<file path="config.mk">
export PLATFORM = asap7
export DESIGN_NAME = seg7_reader
export DESIGN_NICKNAME = d
export VERILOG_FILES = /design/src/rtl/seg7_reader.sv
export SDC_FILE = /design/constraint.sdc
export NUM_CORES = 1
export LEC_CHECK = 0
export BUFFER_PORTS_ARGS = -buffer_cell BUFx4_ASAP7_75t_R
export CELL_PAD_IN_SITES_DETAIL_PLACEMENT = 0
export CELL_PAD_IN_SITES_GLOBAL_PLACEMENT = 1
export CORE_ASPECT_RATIO = 0.6
export CORE_MARGIN = 1
export CORE_UTILIZATION = 51
export CORNER = WC
export CTS_BUF_LIST = BUFx16f_ASAP7_75t_R
export CTS_CLUSTER_SIZE = 24
export DETAILED_ROUTE_END_ITERATION = 10
export GPL_TIMING_DRIVEN = 0
export MAX_ROUTING_LAYER = M5
export PLACE_DENSITY = 0.9
export SYNTH_ARGS = -nofsm -noshare
export SYNTH_HDL_FRONTEND = slang
export SYNTH_SLANG_ARGS = --single-unit
</file>
<file path="constraint.sdc">
# times in ps, capacitances in fF
create_clock -name clk -period 1260 [get_ports clk]
set_input_delay 126 -clock clk [delete_from_list [all_inputs] [get_ports clk]]
set_output_delay 126 -clock clk [all_outputs]
set_load 5 [all_outputs]
</file>
<file path="src/rtl/seg7_reader.sv">
// Samples a multiplexed 4-digit 7-segment bus, debounces each digit and
// assembles decoded hex nibbles into 16-bit frames with a valid/ready output.
module seg7_reader #(
   parameter int STABLE_CYCLES = 4
) (
   input  logic        clk,
   input  logic        rst,
   input  logic [3:0]  an,
   input  logic [6:0]  seg,
   input  logic        out_ready,
   output logic        out_valid,
   output logic [15:0] value,
   output logic [3:0]  err,
   output logic        overflow
);

   localparam logic [3:0] STABLE = 4'(STABLE_CYCLES);

   typedef enum logic {TRACK, HELD} state_t;

   state_t      r_state, w_state_nxt;
   logic [10:0] r_prev;
   logic        r_prev_vld;
   logic [3:0]  r_cnt, w_cnt_nxt;
   logic        w_same, w_onehot, w_capture;
   logic [15:0] r_shadow;
   logic [3:0]  r_shadow_err;
   logic [3:0]  r_seen, w_seen_nxt;
   logic        r_pend;
   logic        r_out_valid;
   logic [15:0] r_value;
   logic [3:0]  r_err;
   logic        r_overflow;
   logic [1:0]  w_idx;
   logic [3:0]  w_nib;
   logic        w_bad;

   // Exact-match glyph lookup; anything unrecognised decodes to 0 with error.
   function automatic logic [4:0] decode(input logic [6:0] s);
      case (s)
         7'h7E:   decode = 5'h00;
         7'h30:   decode = 5'h01;
         7'h6D:   decode = 5'h02;
         7'h79:   decode = 5'h03;
         7'h33:   decode = 5'h04;
         7'h5B:   decode = 5'h05;
         7'h5F:   decode = 5'h06;
         7'h70:   decode = 5'h07;
         7'h7F:   decode = 5'h08;
         7'h7B:   decode = 5'h09;
         7'h77:   decode = 5'h0A;
         7'h1F:   decode = 5'h0B;
         7'h4E:   decode = 5'h0C;
         7'h3D:   decode = 5'h0D;
         7'h4F:   decode = 5'h0E;
         7'h47:   decode = 5'h0F;
         default: decode = 5'h10;
      endcase
   endfunction

   assign w_same   = r_prev_vld && ({an, seg} == r_prev);
   assign w_onehot = $onehot(an);
   assign {w_bad, w_nib} = decode(seg);

   always_comb begin
      w_cnt_nxt = 4'd1;
      if (w_same) w_cnt_nxt = (r_cnt == STABLE) ? r_cnt : r_cnt + 4'd1;
   end

   always_comb begin
      w_idx = 2'd0;
      case (an)
         4'b0010: w_idx = 2'd1;
         4'b0100: w_idx = 2'd2;
         4'b1000: w_idx = 2'd3;
         default: w_idx = 2'd0;
      endcase
   end

   // Sampler FSM: HELD blocks recapture until the bus changes.
   always_comb begin
      w_state_nxt = r_state;
      w_capture   = 1'b0;
      case (r_state)
         TRACK: if (w_cnt_nxt == STABLE && w_onehot) begin
            w_capture   = 1'b1;
            w_state_nxt = HELD;
         end
         HELD: if (!w_same) w_state_nxt = TRACK;
         default: w_state_nxt = TRACK;
      endcase
   end

   // A frame hand-off clears seen first so a same-edge capture starts the next frame.
   assign w_seen_nxt = (r_pend ? 4'b0000 : r_seen) | (w_capture ? an : 4'b0000);

   always_ff @(posedge clk) begin
      if (rst) begin
         r_state      <= TRACK;
         r_prev       <= '0;
         r_prev_vld   <= 1'b0;
         r_cnt        <= '0;
         r_shadow     <= '0;
         r_shadow_err <= '0;
         r_seen       <= '0;
         r_pend       <= 1'b0;
         r_out_valid  <= 1'b0;
         r_value      <= '0;
         r_err        <= '0;
         r_overflow   <= 1'b0;
      end else begin
         r_state    <= w_state_nxt;
         r_prev     <= {an, seg};
         r_prev_vld <= 1'b1;
         r_cnt      <= w_cnt_nxt;
         r_seen     <= w_seen_nxt;
         r_pend     <= w_capture && (w_seen_nxt == 4'hF);
         r_overflow <= r_pend && r_out_valid && !out_ready;
         if (w_capture) begin
            r_shadow[w_idx*4 +: 4] <= w_nib;
            r_shadow_err[w_idx]    <= w_bad;
         end
         if (r_pend && (!r_out_valid || out_ready)) begin
            r_value     <= r_shadow;
            r_err       <= r_shadow_err;
            r_out_valid <= 1'b1;
         end else if (r_out_valid && out_ready) begin
            r_out_valid <= 1'b0;
         end
      end
   end

   assign out_valid = r_out_valid;
   assign value     = r_value;
   assign err       = r_err;
   assign overflow  = r_overflow;

endmodule

</file>
<file path="asap7_excerpts/config.mk">
# From asap7/config.mk (excerpt)
# The design's config.mk overrides what is set with ?=.
export DONT_USE_CELLS          = *x1p*_ASAP7* *xp*_ASAP7*
export DONT_USE_CELLS          += SDF* ICG*
export MIN_ROUTING_LAYER       ?= M2
export MIN_CLK_ROUTING_LAYER   ?= M4
export MAX_ROUTING_LAYER       ?= M7
</file>
<file path="asap7_excerpts/tech.lef">
# From asap7/lef/asap7_tech_1x_201209.lef (excerpt)
LAYER M1
  TYPE ROUTING ;
  DIRECTION VERTICAL ;
  PITCH 0.036 ;
  WIDTH 0.018 ;
END M1
LAYER M2
  TYPE ROUTING ;
  DIRECTION HORIZONTAL ;
  WIDTH 0.018 ;
  PITCH 0.045 0.036 ;
END M2
LAYER M3
  TYPE ROUTING ;
  DIRECTION VERTICAL ;
  PITCH 0.036 ;
  WIDTH 0.018 ;
END M3
LAYER M4
  TYPE ROUTING ;
  DIRECTION HORIZONTAL ;
  PITCH 0.048 ;
  WIDTH 0.024 ;
END M4
LAYER M5
  TYPE ROUTING ;
  DIRECTION VERTICAL ;
  PITCH 0.048 ;
  WIDTH 0.024 ;
END M5
LAYER M6
  TYPE ROUTING ;
  DIRECTION HORIZONTAL ;
  PITCH 0.064 ;
  WIDTH 0.032 ;
END M6
LAYER M7
  TYPE ROUTING ;
  DIRECTION VERTICAL ;
  PITCH 0.064 ;
  WIDTH 0.032 ;
  TYPE ROUTING ;
  DIRECTION VERTICAL ;
END M7
# From asap7/lef/asap7sc7p5t_28_R_1x_220121a.lef (excerpt)
SITE asap7sc7p5t
  CLASS CORE ;
  SIZE 0.054 BY 0.270 ;
END asap7sc7p5t
</file>
<file path="asap7_excerpts/setRC.tcl">
# From asap7/setRC.tcl (excerpt)
# Resistance in kohm and capacitance in fF, per um of wire. Final timing uses extracted values instead.
set_layer_rc -layer M2 -resistance 4.62311E-02 -capacitance 1.84542E-01
set_layer_rc -layer M3 -resistance 3.63251E-02 -capacitance 1.53955E-01
set_layer_rc -layer M4 -resistance 2.03083E-02 -capacitance 1.89434E-01
set_layer_rc -layer M5 -resistance 1.93005E-02 -capacitance 1.71593E-01
set_layer_rc -layer M6 -resistance 1.18619E-02 -capacitance 1.76146E-01
set_layer_rc -layer M7 -resistance 1.25311E-02 -capacitance 1.47030E-01
set_wire_rc -signal -resistance 3.23151E-02 -capacitance 1.73323E-01
set_wire_rc -clock -resistance 5.13971E-02 -capacitance 1.44549E-01
</file>
<file path="asap7_excerpts/cells.lib">
/* An excerpt, not the whole library; the values are those that the flow read. Cells: for some kinds
   of gate, the type with the most total area after synthesis (run 1). Some cells of the worst setup
   path after synthesis (run 1) are included. Some of that path's arcs have their delay table, in
   full. Where several tables fit an arc's edges, the slowest sets its delay; tables that set no
   delay on this path are left out. Units and nominal conditions, the same in each file, are given
   once. Everything else is left out. */
/* asap7/lib/NLDM/asap7sc7p5t_INVBUF_RVT_SS_nldm_220122.lib.gz */
library (asap7sc7p5t_INVBUF_RVT_SS_nldm_211120) {
  delay_model : table_lookup;
  capacitive_load_unit (1,ff);
  leakage_power_unit : "1pW";
  time_unit : "1ps";
  voltage_unit : "1V";
  nom_temperature : 100;
  nom_voltage : 0.63;
  operating_conditions (PVT_0P63V_100C) {
    process : 1;
    temperature : 100;
    voltage : 0.63;
  }
  lu_table_template (delay_template_7x7_x1) {
    variable_1 : input_net_transition;
    variable_2 : total_output_net_capacitance;
  }
  cell (BUFx2_ASAP7_75t_R) {
    area : 0.0729;
    leakage_power () {
      value : 1885.9;
    }
    pin (Y) {
      direction : output;
      function : "A";
    }
    pin (A) {
      direction : input;
      capacitance : 0.5065;
    }
  }
  cell (BUFx4f_ASAP7_75t_R) {
    area : 0.11664;
    pin (Y) {
      direction : output;
      function : "A";
      timing () {
        related_pin : "A";
        timing_sense : positive_unate;
        timing_type : combinational;
        cell_rise (delay_template_7x7_x1) {
          index_1 ("5, 10, 20, 40, 80, 160, 320");
          index_2 ("2.88, 5.76, 11.52, 23.04, 46.08, 92.16, 184.32");
          values ( \
            "23.232, 28.4829, 38.1523, 56.8489, 93.9605, 167.982, 315.977", \
            "24.9774, 30.2299, 39.8975, 58.6257, 95.7434, 169.793, 317.769", \
            "28.7591, 34.0013, 43.5841, 62.3185, 99.4635, 173.523, 321.518", \
            "35.4443, 40.6857, 50.2583, 69.0199, 106.166, 180.227, 328.227", \
            "44.9828, 50.3963, 60.1132, 78.9645, 116.058, 190.084, 338.048", \
            "58.4166, 64.1339, 74.0234, 92.7523, 129.96, 203.861, 351.877", \
            "76.5729, 82.9155, 93.1392, 111.833, 148.79, 222.927, 371.324" \
          );
        }
      }
    }
    pin (A) {
      direction : input;
      capacitance : 0.948612;
    }
  }
  cell (INVx1_ASAP7_75t_R) {
    area : 0.04374;
    leakage_power () {
      value : 707.158;
    }
    pin (Y) {
      direction : output;
      function : "!A";
    }
    pin (A) {
      direction : input;
      capacitance : 0.578766;
    }
  }
}
/* asap7/lib/NLDM/asap7sc7p5t_OA_RVT_SS_nldm_211120.lib.gz */
library (asap7sc7p5t_OA_RVT_SS_nldm_211120) {
  cell (OA211x2_ASAP7_75t_R) {
    area : 0.11664;
    leakage_power () {
      value : 2244.72;
    }
    pin (Y) {
      direction : output;
      function : "(A1 * B * C) + (A2 * B * C)";
    }
    pin (A1) {
      direction : input;
      capacitance : 0.452518;
    }
    pin (A2) {
      direction : input;
      capacitance : 0.481403;
    }
    pin (B) {
      direction : input;
      capacitance : 0.364942;
    }
    pin (C) {
      direction : input;
      capacitance : 0.375156;
    }
  }
}
/* asap7/lib/NLDM/asap7sc7p5t_SEQ_RVT_SS_nldm_220123.lib */
library (asap7sc7p5t_SEQ_RVT_SS_nldm_220123) {
  cell (DFFHQNx1_ASAP7_75t_R) {
    area : 0.2916;
    leakage_power () {
      value : 3148.24;
    }
    pin (QN) {
      direction : output;
      function : "IQN";
    }
    pin (CLK) {
      direction : input;
      capacitance : 0.446638;
    }
    pin (D) {
      direction : input;
      capacitance : 0.524726;
    }
    ff (IQN,IQNN) {
      clocked_on : "CLK";
      next_state : "!D";
    }
  }
}
/* asap7/lib/NLDM/asap7sc7p5t_SIMPLE_RVT_SS_nldm_211120.lib.gz */
library (asap7sc7p5t_SIMPLE_RVT_SS_nldm_211120) {
  lu_table_template (delay_template_7x7_x1) {
    variable_1 : input_net_transition;
    variable_2 : total_output_net_capacitance;
  }
  cell (NAND2x1_ASAP7_75t_R) {
    area : 0.08748;
    leakage_power () {
      value : 1019.9;
    }
    pin (Y) {
      direction : output;
      function : "(!A) + (!B)";
    }
    pin (A) {
      direction : input;
      capacitance : 0.924899;
    }
    pin (B) {
      direction : input;
      capacitance : 0.924444;
    }
  }
  cell (OR5x1_ASAP7_75t_R) {
    area : 0.11664;
    pin (Y) {
      direction : output;
      function : "(A) + (B) + (C) + (D) + (E)";
      timing () {
        related_pin : "A";
        timing_sense : positive_unate;
        timing_type : combinational;
        cell_fall (delay_template_7x7_x1) {
          index_1 ("5, 10, 20, 40, 80, 160, 320");
          index_2 ("0.72, 1.44, 2.88, 5.76, 11.52, 23.04, 46.08");
          values ( \
            "58.7208, 65.8109, 76.9794, 95.0043, 125.947, 183.027, 294.773", \
            "59.2486, 66.3251, 77.5242, 95.5516, 126.516, 183.615, 295.321", \
            "60.8099, 67.8923, 79.1047, 97.1537, 128.106, 185.149, 296.907", \
            "65.0015, 72.0665, 83.26, 101.309, 132.225, 189.348, 301.075", \
            "74.7448, 81.8318, 93.0257, 111.14, 142.068, 199.19, 310.93", \
            "88.8485, 96.0109, 107.477, 126.172, 157.662, 215.102, 326.832", \
            "109.702, 117.141, 128.419, 147.535, 179.461, 237.746, 350.105" \
          );
        }
      }
    }
    pin (A) {
      direction : input;
      capacitance : 0.483058;
    }
    pin (B) {
      direction : input;
      capacitance : 0.434739;
    }
    pin (C) {
      direction : input;
      capacitance : 0.433194;
    }
    pin (D) {
      direction : input;
      capacitance : 0.434474;
    }
    pin (E) {
      direction : input;
      capacitance : 0.47167;
    }
  }
  cell (XNOR2x2_ASAP7_75t_R) {
    area : 0.16038;
    pin (Y) {
      direction : output;
      function : "(A * B) + (!A * !B)";
      timing () {
        related_pin : "B";
        timing_sense : negative_unate;
        timing_type : combinational;
        when : "!A";
        cell_fall (delay_template_7x7_x1) {
          index_1 ("5, 10, 20, 40, 80, 160, 320");
          index_2 ("1.44, 2.88, 5.76, 11.52, 23.04, 46.08, 92.16");
          values ( \
            "51.3078, 56.915, 65.9731, 81.4372, 110.101, 166.17, 277.841", \
            "52.9318, 58.5412, 67.5719, 83.0683, 111.733, 167.797, 279.48", \
            "55.9515, 61.5495, 70.5937, 86.0931, 114.759, 170.833, 282.501", \
            "61.3654, 66.9726, 76.0082, 91.496, 120.165, 176.244, 287.913", \
            "69.093, 74.6678, 83.7015, 99.2027, 127.833, 183.915, 295.574", \
            "80.7825, 86.3606, 95.3609, 110.77, 139.363, 195.42, 307.062", \
            "97.6364, 103.203, 112.251, 127.734, 156.332, 212.305, 323.952" \
          );
        }
      }
    }
    pin (A) {
      direction : input;
      capacitance : 0.902191;
    }
    pin (B) {
      direction : input;
      capacitance : 0.858791;
    }
  }
}
</file>
; Cells and area after synthesis (run 1), for the excerpt's cell types
[synth_cells_by_type]
columns = cell_type, count, total_area_um2
row1 = DFFHQNx1, 64, 18.662
row2 = OA211x2, 37, 4.316
row3 = NAND2x1, 32, 2.799
row4 = BUFx2, 37, 2.697
row5 = INVx1, 53, 2.318
row6 = XNOR2x2, 8, 1.283
row7 = OR5x1, 6, 0.700
row8 = BUFx4f, 2, 0.233
row9 = types not in the excerpt (23), 172, 17.992
row10 = all cells, 411, 51.001

; Slew, load and delay along the worst setup path after synthesis (run 1)
; Ideal clock, no wire load.
[synth_launch]
kind = input -> register
port_arrival_ps = 126.0
[synth_path_arcs]
columns = cell_type, pins, edge_in_out, in_slew_ps, output_load_fF, cell_delay_ps, t_out_ps
row1 = BUFx4f, A -> Y, rise -> rise, 0.0, 6.08, 27.3, 153.3
row2 = XNOR2x2, B -> Y, rise -> fall, 27.5, 0.51, 54.4, 207.6
row3 = OR4x1, B -> Y, fall -> fall, 14.5, 0.48, 53.2, 260.8
row4 = OR5x1, A -> Y, fall -> fall, 19.9, 1.05, 64.0, 324.8
row5 = OR4x1, D -> Y, fall -> fall, 29.8, 1.12, 64.8, 389.6
row6 = BUFx6f, A -> Y, fall -> fall, 26.6, 6.66, 35.4, 425.0
row7 = OR4x1, D -> Y, fall -> fall, 18.7, 1.91, 69.1, 494.0
row8 = NAND2x2, B -> Y, fall -> rise, 34.6, 0.52, 18.0, 512.1
[synth_capture]
arrival_ps = 512.1
required_ps = 1230.5
slack_ps = 718.5

==> qor.csv, run 1 <==
metric,value,unit
number of setup violations in the final report,0,
# diodes,0,
status,finished clean,
DRC Markers,0,
Tot Pwr,0.124,mW
post-synthesis cell area,51.0,sq um
initial core utilization,52.5,%
Hold Path Class,register to register,
vias in the first global route,3244,
post-route ant nets,0,
grt total ovfl,0,
Final Non-Filler Cells,513,
RSZ-0062 raised after global routing,no,
cts bufs inserted,9,
Worst Path Required,1300,ps
Synth Area per Inst,0.124,sq um
first-pass GRT wire length,1560,microns
ys flop type,DFFHQNx1,
row count,28,
minimum clock period after layout,523,ps
Horiz. Die Dim,14.9,microns
drt total wl,955,microns
Area contributors post-synth,"DFFHQNx1, OA211x2, NAND2x1",
Top Layer Used,M5,
vias per inst,6.94,
worst-skew pair later-pin latency,64,ps
total die area,145,sq um
CTS Root Cell,BUFx16f,
RePlAce Congestion,0.624,
register area share after synthesis,36.6,%
VDD IR-drop max,0.920,mV
post-synth top area share,36.6,%
Buffers on Ports,30,
Least-Margin Pin Slew,106,ps
critical path type,input pin to register,
Post-synth ARST share,0,%
CP max FO,10,
core area,97.2,sq um
Final Max Slew Viols,0,
cts-stage hold buffer count,0,
vias post-DR,3562,
CTS max path bufs,2,
CP endpoint kind,register,
All-Layer GR Usage,10.9,%
crit start category,input pin,
CTS tree,done,
Area Growth Syn to Fin,16.2,%
M3 wire length,393,microns
placed insts,497,
most frequent cell after synthesis,DFFHQNx1,
# IOs,36,
initial DRC count,57,
Final Skew,4.33,ps
Synth area leader,DFFHQNx1,
largest net degree at the start of global routing,12,
Resized Gates After CTS,0,
Leak,890,nW
Max Cap Viol,0,
DPL Wire Length,739,microns
FMAX,1910,MHz
cells after synthesis,411,
Worst EP arrival,563,ps
wire per inst,1.86,microns
clk sinks,64,
Hold WS,97.2,ps
Power Density,2100,nW/um^2
Post-CTS Repair Setup Buffers,0,
fin crit share,41.5,%
H-tree depth,3,
Die Y,9.75,microns
"Distinct cells, synth",31,
"flops & latches, synth",64,
clk slew on worst S/H paths,15,ps
layout net count,466,
Synth Warn #,1,
Slew headroom,66.8,%
"top cells by count, synth","DFFHQNx1, INVx1, BUFx2, OA211x2, NAND2x1",
final setup TNS,0,ps
Pre-Repair DR Iteration Count,4,
Final Hold Viols,0,
Synthesized Nets,425,
M4 WL,116,microns
post-layout util,61.0,%
wire length on M2,419,microns
share of layout cells above drive strength 1,44.6,%
## worst max-delay path, stage by stage
cell     delay (ps)
BUFx4            30
BUFx4f           35
OAI22x1          20
OR5x1            73
OR5x1            82
OR4x1            66
BUFx6f           37
OR4x1            71
NAND2x2          19
## final timing paths
| check | slack, ps | cells past startpoint | startpoint | to |
|---|---|---|---|---|
| max reg2reg | 743 | 7 | r_prev[10] | r_shadow[10] |
| max | 737 | 9 | seg[1] | r_shadow[10] |
| min reg2reg | 97 | 2 | out_valid | overflow |
| min | 97 | 2 | out_valid | overflow |
## sequential cells by signal (all words and copies together), names as in the netlist, 4 cells and up
register / cells
r_cnt: 4
r_prev: 11
value: 16
err: 4
r_seen: 4
r_shadow: 16
r_shadow_err: 4
## cell type report
class                      instances  area, sq um
buffer                            60         5.29
clock buffer                      10         3.21
clock inverter                     6        0.379
fill                             516         37.9
inverter                          53         2.32
multi-input combinational        234         24.7
sequential                        64         18.7
tap                               56         1.63
timing repair buffer              30         3.06
## cells in the final DEF (no fill, tap or decap), drive strengths merged, types with 10 or more instances in the layout
| cell | count |
|---|---|
| NAND2 | 36 |
| OA21 | 11 |
| INV | 59 |
| OR3 | 19 |
| XOR2 | 10 |
| AND2 | 19 |
| NOR2 | 22 |
| BUF | 100 |
| AND3 | 13 |
| DFFHQN | 64 |
| OR4 | 16 |
| OA211 | 37 |
## power by group
| part | internal [mW] | switching, mW |
|---|---|---|
| Sequential | 0.0481 | 0.000496 |
| Clock | 0.0435 | 0.0218 |
| Combinational | 0.00472 | 0.00489 |
## layer usage
metal	vias to the layer above	global-route usage, %
M2	1864	21.5
M1	1431	-
M4	33	3.74
M3	234	13.6
M5	0	2.42
M6	0	-
M7	-	-
## kinds of logic after synthesis
logic type | share of synthesized area, %
AOI/OAI and AO/OA | 15.6
xor gates and xnor gates | 5.66
buffers and inverters | 14.9
DFF | 36.6
and+or+nand+nor | 27.2
## per-stage QoR
step	instance area, sq um	worst slack (ps)
2_1_floorplan	51.0	718
3_3_place_gp	55.7	668
3_5_place_dp	55.7	668
4_1_cts	59.3	739
5_1_grt	59.3	729
6_report	59.3	737
Power figures use the tool's default switching activity.
==> run 2, diff against run 1 <==
- ABC_AREA: default -> 1
- CORE_UTILIZATION: 51 -> 47
- PLACE_DENSITY: 0.9 -> 0.84
- clock period: 1260 -> 545 ps (I/O delays scaled with it)
==> qor.csv, run 2 <==
metric,value,unit
CTS Root Cell,BUFx16f,
FF/Latch Area,18.7,sq um
# IOs,36,
fin crit share,85.3,%
fill count,568,
RSZ-0062 raised after global routing,no,
Synth Area per Inst,0.126,sq um
Resized Gates After CTS,0,
drt total wl,845,microns
CP Buf/Inv Count,1,
minimum clock period after layout,465,ps
crit start category,register,
Final Skew,4.51,ps
DPL Wire Length,669,microns
Post-CTS Repair Setup Buffers,0,
grt total ovfl,0,
first-pass GRT wire length,1410,microns
Hold Path Class,input pin to register,
Synthesized Nets,422,
# diodes,0,
"most common cell after layout, fill and taps aside",DFFHQNx1,
vias per inst,6.24,
post-synthesis cell area,51.6,sq um
Worst Hold End,r_prev[2],
R2R setup slack,80,ps
"delay-heaviest family, CP",simple AND/OR/NAND/NOR gates,
Synth Warn #,1,
number of setup violations in the final report,0,
total die area,157,sq um
"top cells by count, synth","DFFHQNx1, NOR2x1, INVx1, NAND2x1, BUFx2",
Worst Path Required,588,ps
RePlAce Congestion,0.582,
share of layout cells above drive strength 1,32.3,%
Area Growth Syn to Fin,16.2,%
layout net count,461,
Area contributors post-synth,"DFFHQNx1, NOR2x1, NAND2x1",
placed insts,494,
Synth area leader,DFFHQNx1,
clk slew on worst S/H paths,15,ps
most frequent cell after synthesis,DFFHQNx1,
clk sinks,64,
Final Max Slew Viols,0,
Final Hold Viols,0,
DRC Markers,0,
Buffers on Ports,28,
post-route ant nets,0,
FMAX,2150,MHz
Pre-Repair DR Iteration Count,4,
initial core utilization,48.8,%
ys flop type,DFFHQNx1,
R2R depth,10,
final setup TNS,0,ps
Power Density,4940,nW/um^2
Die Y,10.1,microns
initial DRC count,64,
most frequent cells in the layout,"DFFHQNx1, NOR2x1, INVx1",
VDD IR-drop max,2.48,mV
Leak,830,nW
slowest CP cell,DFFHQNx1,
core area,106,sq um
cts bufs inserted,9,
wire per inst,1.66,microns
vias in the first global route,3014,
vias post-DR,3182,
Worst EP arrival,508,ps
CP endpoint kind,register,
status,finished clean,
crit path cell chain,"NAND2x2, INVx2, NOR2x1, NAND2x1, NOR2x1, NAND3x2, NOR2x2, NAND2x2, NOR2x1, NOR2x2",
"Distinct cells, synth",32,
Hold Path Origin,seg[2],
register area share after synthesis,36.2,%
row count,29,
cells after synthesis,408,
Critical R2R Launch,r_prev[10],
All-Layer GR Usage,9.26,%
Multi-input gate area,27.2,sq um
CTS max path bufs,2,
Max Cap Viol,0,
largest net degree at the start of global routing,12,
"slowest stage delay, CP",101,ps
Slew headroom,68.3,%
Tot Pwr,0.297,mW
Horiz. Die Dim,15.5,microns
post-synth top area share,36.2,%
CTS tree,done,
Post-synth ARST share,0,%
cts-stage hold buffer count,0,
Least-Margin Pin Slew,101,ps
Final Non-Filler Cells,510,
"flops & latches, synth",64,
hold-critical path depth,3,
H-tree depth,3,
worst-skew pair later-pin latency,65,ps
critical path type,register to register,
critical path's most frequent cell,NOR2x1,
CP max FO,10,
reg2reg end,r_shadow_err[0],
[run 2: cell types whose count changed after synthesis, sizes merged, moves of 11 or more]
cell | before | now
OA211 | 37 | 20
OR3 | 19 | 5
NAND2 | 36 | 58
AND2 | 19 | 8
NOR2 | 22 | 64
BUF | 60 | 38
AOI21 | 2 | 19
OAI21 | 5 | 19
OR4 | 16 | 1
[run 2: worst max path at each step]
stage                     slack, ps         endpoint        from  cells past startpoint
after floorplan                 106  r_shadow_err[0]    r_cnt[0]                      9
after global placement           74  r_shadow_err[0]      seg[1]                     10
after detailed placement         71  r_shadow_err[0]      seg[1]                     10
after CTS                        76  r_shadow_err[0]  r_prev[10]                     10
after global routing             58  r_shadow_err[1]  r_prev[10]                     10
final                            80  r_shadow_err[0]  r_prev[10]                     10
[run 2: final cells by class]
type                            instances  area share, %
Buffer                                 38           5.54
Clock inverter                          5          0.510
Tap cell                               58           2.82
Clock buffer                           11           5.88
Inverter                               55           4.08
Sequential cell                        64           31.1
Timing Repair Buffer                   28           4.76
Multi-Input combinational cell        251           45.3
[run 2: metrics by stage]
stage          instance area [sq um]  hold WS (ps)  worst slack (ps)  util, %
2_1_floorplan                   51.6          67.5               106        -
3_3_place_gp                    56.1          77.8              74.0     53.1
3_5_place_dp                    56.1          79.6              71.3     53.1
4_1_cts                         60.0          27.6              76.1     56.7
5_1_grt                         60.0          32.1              57.5     56.7
6_report                        60.0          30.0              80.4     56.7
[run 2: cells by family after synthesis]
group	synth area share, %
compound gates	17.3
simple gates	32.4
flops	36.2
buf+inv	11.2
xor+xnor	2.88
[run 2: routing by layer]
| metal | global-route usage, % | wire (microns) |
|---|---|---|
| M2 | 18.2 | 398 |
| M3 | 11.6 | 350 |
| M4 | 2.69 | 66 |
| M5 | 2.35 | 30 |
| M6 | - | 0 |
| M7 | - | 0 |
[run 2: worst min-delay path: cells and delay by family]
kind	cells	cell delay, ps
AND/OR/NAND/NOR	1	14
buffers and inverters	2	43
[run 2: power breakdown]
part           internal [mW]  total, mW  switching [mW]
sequential             0.111      0.113         0.00126
clock                  0.110      0.160          0.0505
combinational        0.00872     0.0235          0.0142
==> run 3, diff against run 2 <==
- BUFFER_PORTS_ARGS: -buffer_cell BUFx4_ASAP7_75t_R -> -buffer_cell BUFx2_ASAP7_75t_R
- PLACE_DENSITY: 0.84 -> 0.83
==> qor.csv, run 3 (synthesis results as in run 2) <==
metric,value,unit
Horiz. Die Dim,15.5,microns
Logic pwr share,8.4,%
Final Skew,4.18,ps
fin crit share,85.8,%
status,finished clean,
All-Layer GR Usage,9.18,%
Final Max Slew Viols,0,
Final Hold Viols,0,
M4 WL,40,microns
FMAX,2140,MHz
FF/Latch Area,18.7,sq um
DRC Markers,0,
share of layout cells above drive strength 1,32.2,%
Power Density,4680,nW/um^2
Area Growth Syn to Fin,13.5,%
vias post-DR,3159,
first-pass GRT wire length,1400,microns
final setup TNS,0,ps
worst-skew pair later-pin latency,64,ps
core area,106,sq um
Worst Path Required,588,ps
fill count,595,
"most common cell after layout, fill and taps aside",DFFHQNx1,
hold-critical path depth,3,
# diodes,0,
Sw Ratio,23.0,%
clock power share,50.5,%
Switch Pwr,0.0630,mW
number of setup violations in the final report,0,
post-layout util,55.4,%
initial core utilization,48.8,%
total die area,157,sq um
Multi-input gate area,27.2,sq um
DPL Wire Length,660,microns
clk sinks,64,
critical path type,register to register,
internal power,0.210,mW
Top Layer Used,M5,
Least-Margin Pin Slew,98.7,ps
placed instance area,55.3,sq um
cts-stage hold buffer count,0,
final instance area,58.6,sq um
# IOs,36,
CP endpoint kind,register,
Max Cap Viol,0,
grt total ovfl,0,
drt total wl,838,microns
initial DRC count,35,
Post-CTS Repair Setup Buffers,0,
RePlAce Congestion,0.556,
Tot Pwr,0.274,mW
VDD IR-drop max,1.56,mV
layout net count,461,
CP max FO,10,
minimum clock period after layout,468,ps
cts bufs inserted,9,
CTS tree,done,
Die Y,10.1,microns
wire per inst,1.65,microns
placed insts,494,
crit start category,register,
RSZ-0062 raised after global routing,no,
most frequent cells in the layout,"DFFHQNx1, BUFx2, NOR2x1",
Hold Path Class,input pin to register,
wire length on M2,417,microns
Buffers on Ports,28,
Leak,770,nW
post-route ant nets,0,
Worst EP arrival,511,ps
Slew headroom,69.2,%
M3 wire length,348,microns
CTS max path bufs,2,
clk slew on worst S/H paths,14,ps
vias in the first global route,3068,
sequential share of power,41.1,%
H-tree depth,3,
CTS Root Cell,BUFx16f,
largest net degree at the start of global routing,11,
Resized Gates After CTS,0,
Final Non-Filler Cells,509,
vias per inst,6.21,
Pre-Repair DR Iteration Count,4,
R2R depth,9,
row count,29,
## run 3: routing by layer
metal,vias up,GRT usage [%]
M7,-,-
M6,0,-
M5,0,2.44
M4,33,2.44
M3,94,12.0
M2,1693,17.8
M1,1339,-
## run 3: area by class of cell
type                    instances  share of cell area, %
plain buffers                  38                   5.67
clock buffers                   9                   4.93
flip-flops and latches         64                   31.9
multi-input cells             251                   46.4
clock inverters                 6                  0.622
well taps                      58                   2.89
repair buffers                 28                   3.48
inverters                      55                   4.18
## run 3: worst max-delay path, cell delays in order (launching register included)
cell and delay [ps]:
DFFHQNx1 99, NOR2x1 33, XOR2x2 52, NAND2x2 28
NOR2x2 24, NAND2x2 28, NOR2x2 50, NAND2x2 65
NOR2x1 45, NOR2x2 19
## run 3: worst paths after layout
kind	startpoint	endpoint	slack, ps
setup / recovery	r_cnt[0]	r_shadow_err[1]	77
hold reg to reg	r_state	r_state	80
setup reg to reg	r_cnt[0]	r_shadow_err[1]	77
hold / removal	seg[4]	r_prev[4]	30
## run 3: through the flow
stage | hold slack, ps | setup slack, ps
2_1_floorplan | 67.5 | 106
3_3_place_gp | 78.0 | 75.7
3_5_place_dp | 81.1 | 76.0
4_1_cts | 27.7 | 76.6
5_1_grt | 31.4 | 51.9
6_report | 30.4 | 77.2
## run 3: power by group through the flow
stage | clock, mW | combinational, mW | sequential (mW)
finish | 0.138 | 0.0230 | 0.113
floorplan | 0 | 0.0196 | 0.115
global placement | 0 | 0.0230 | 0.115
CTS | 0.140 | 0.0232 | 0.113
global route | 0.144 | 0.0243 | 0.113
detailed placement | 0 | 0.0231 | 0.115
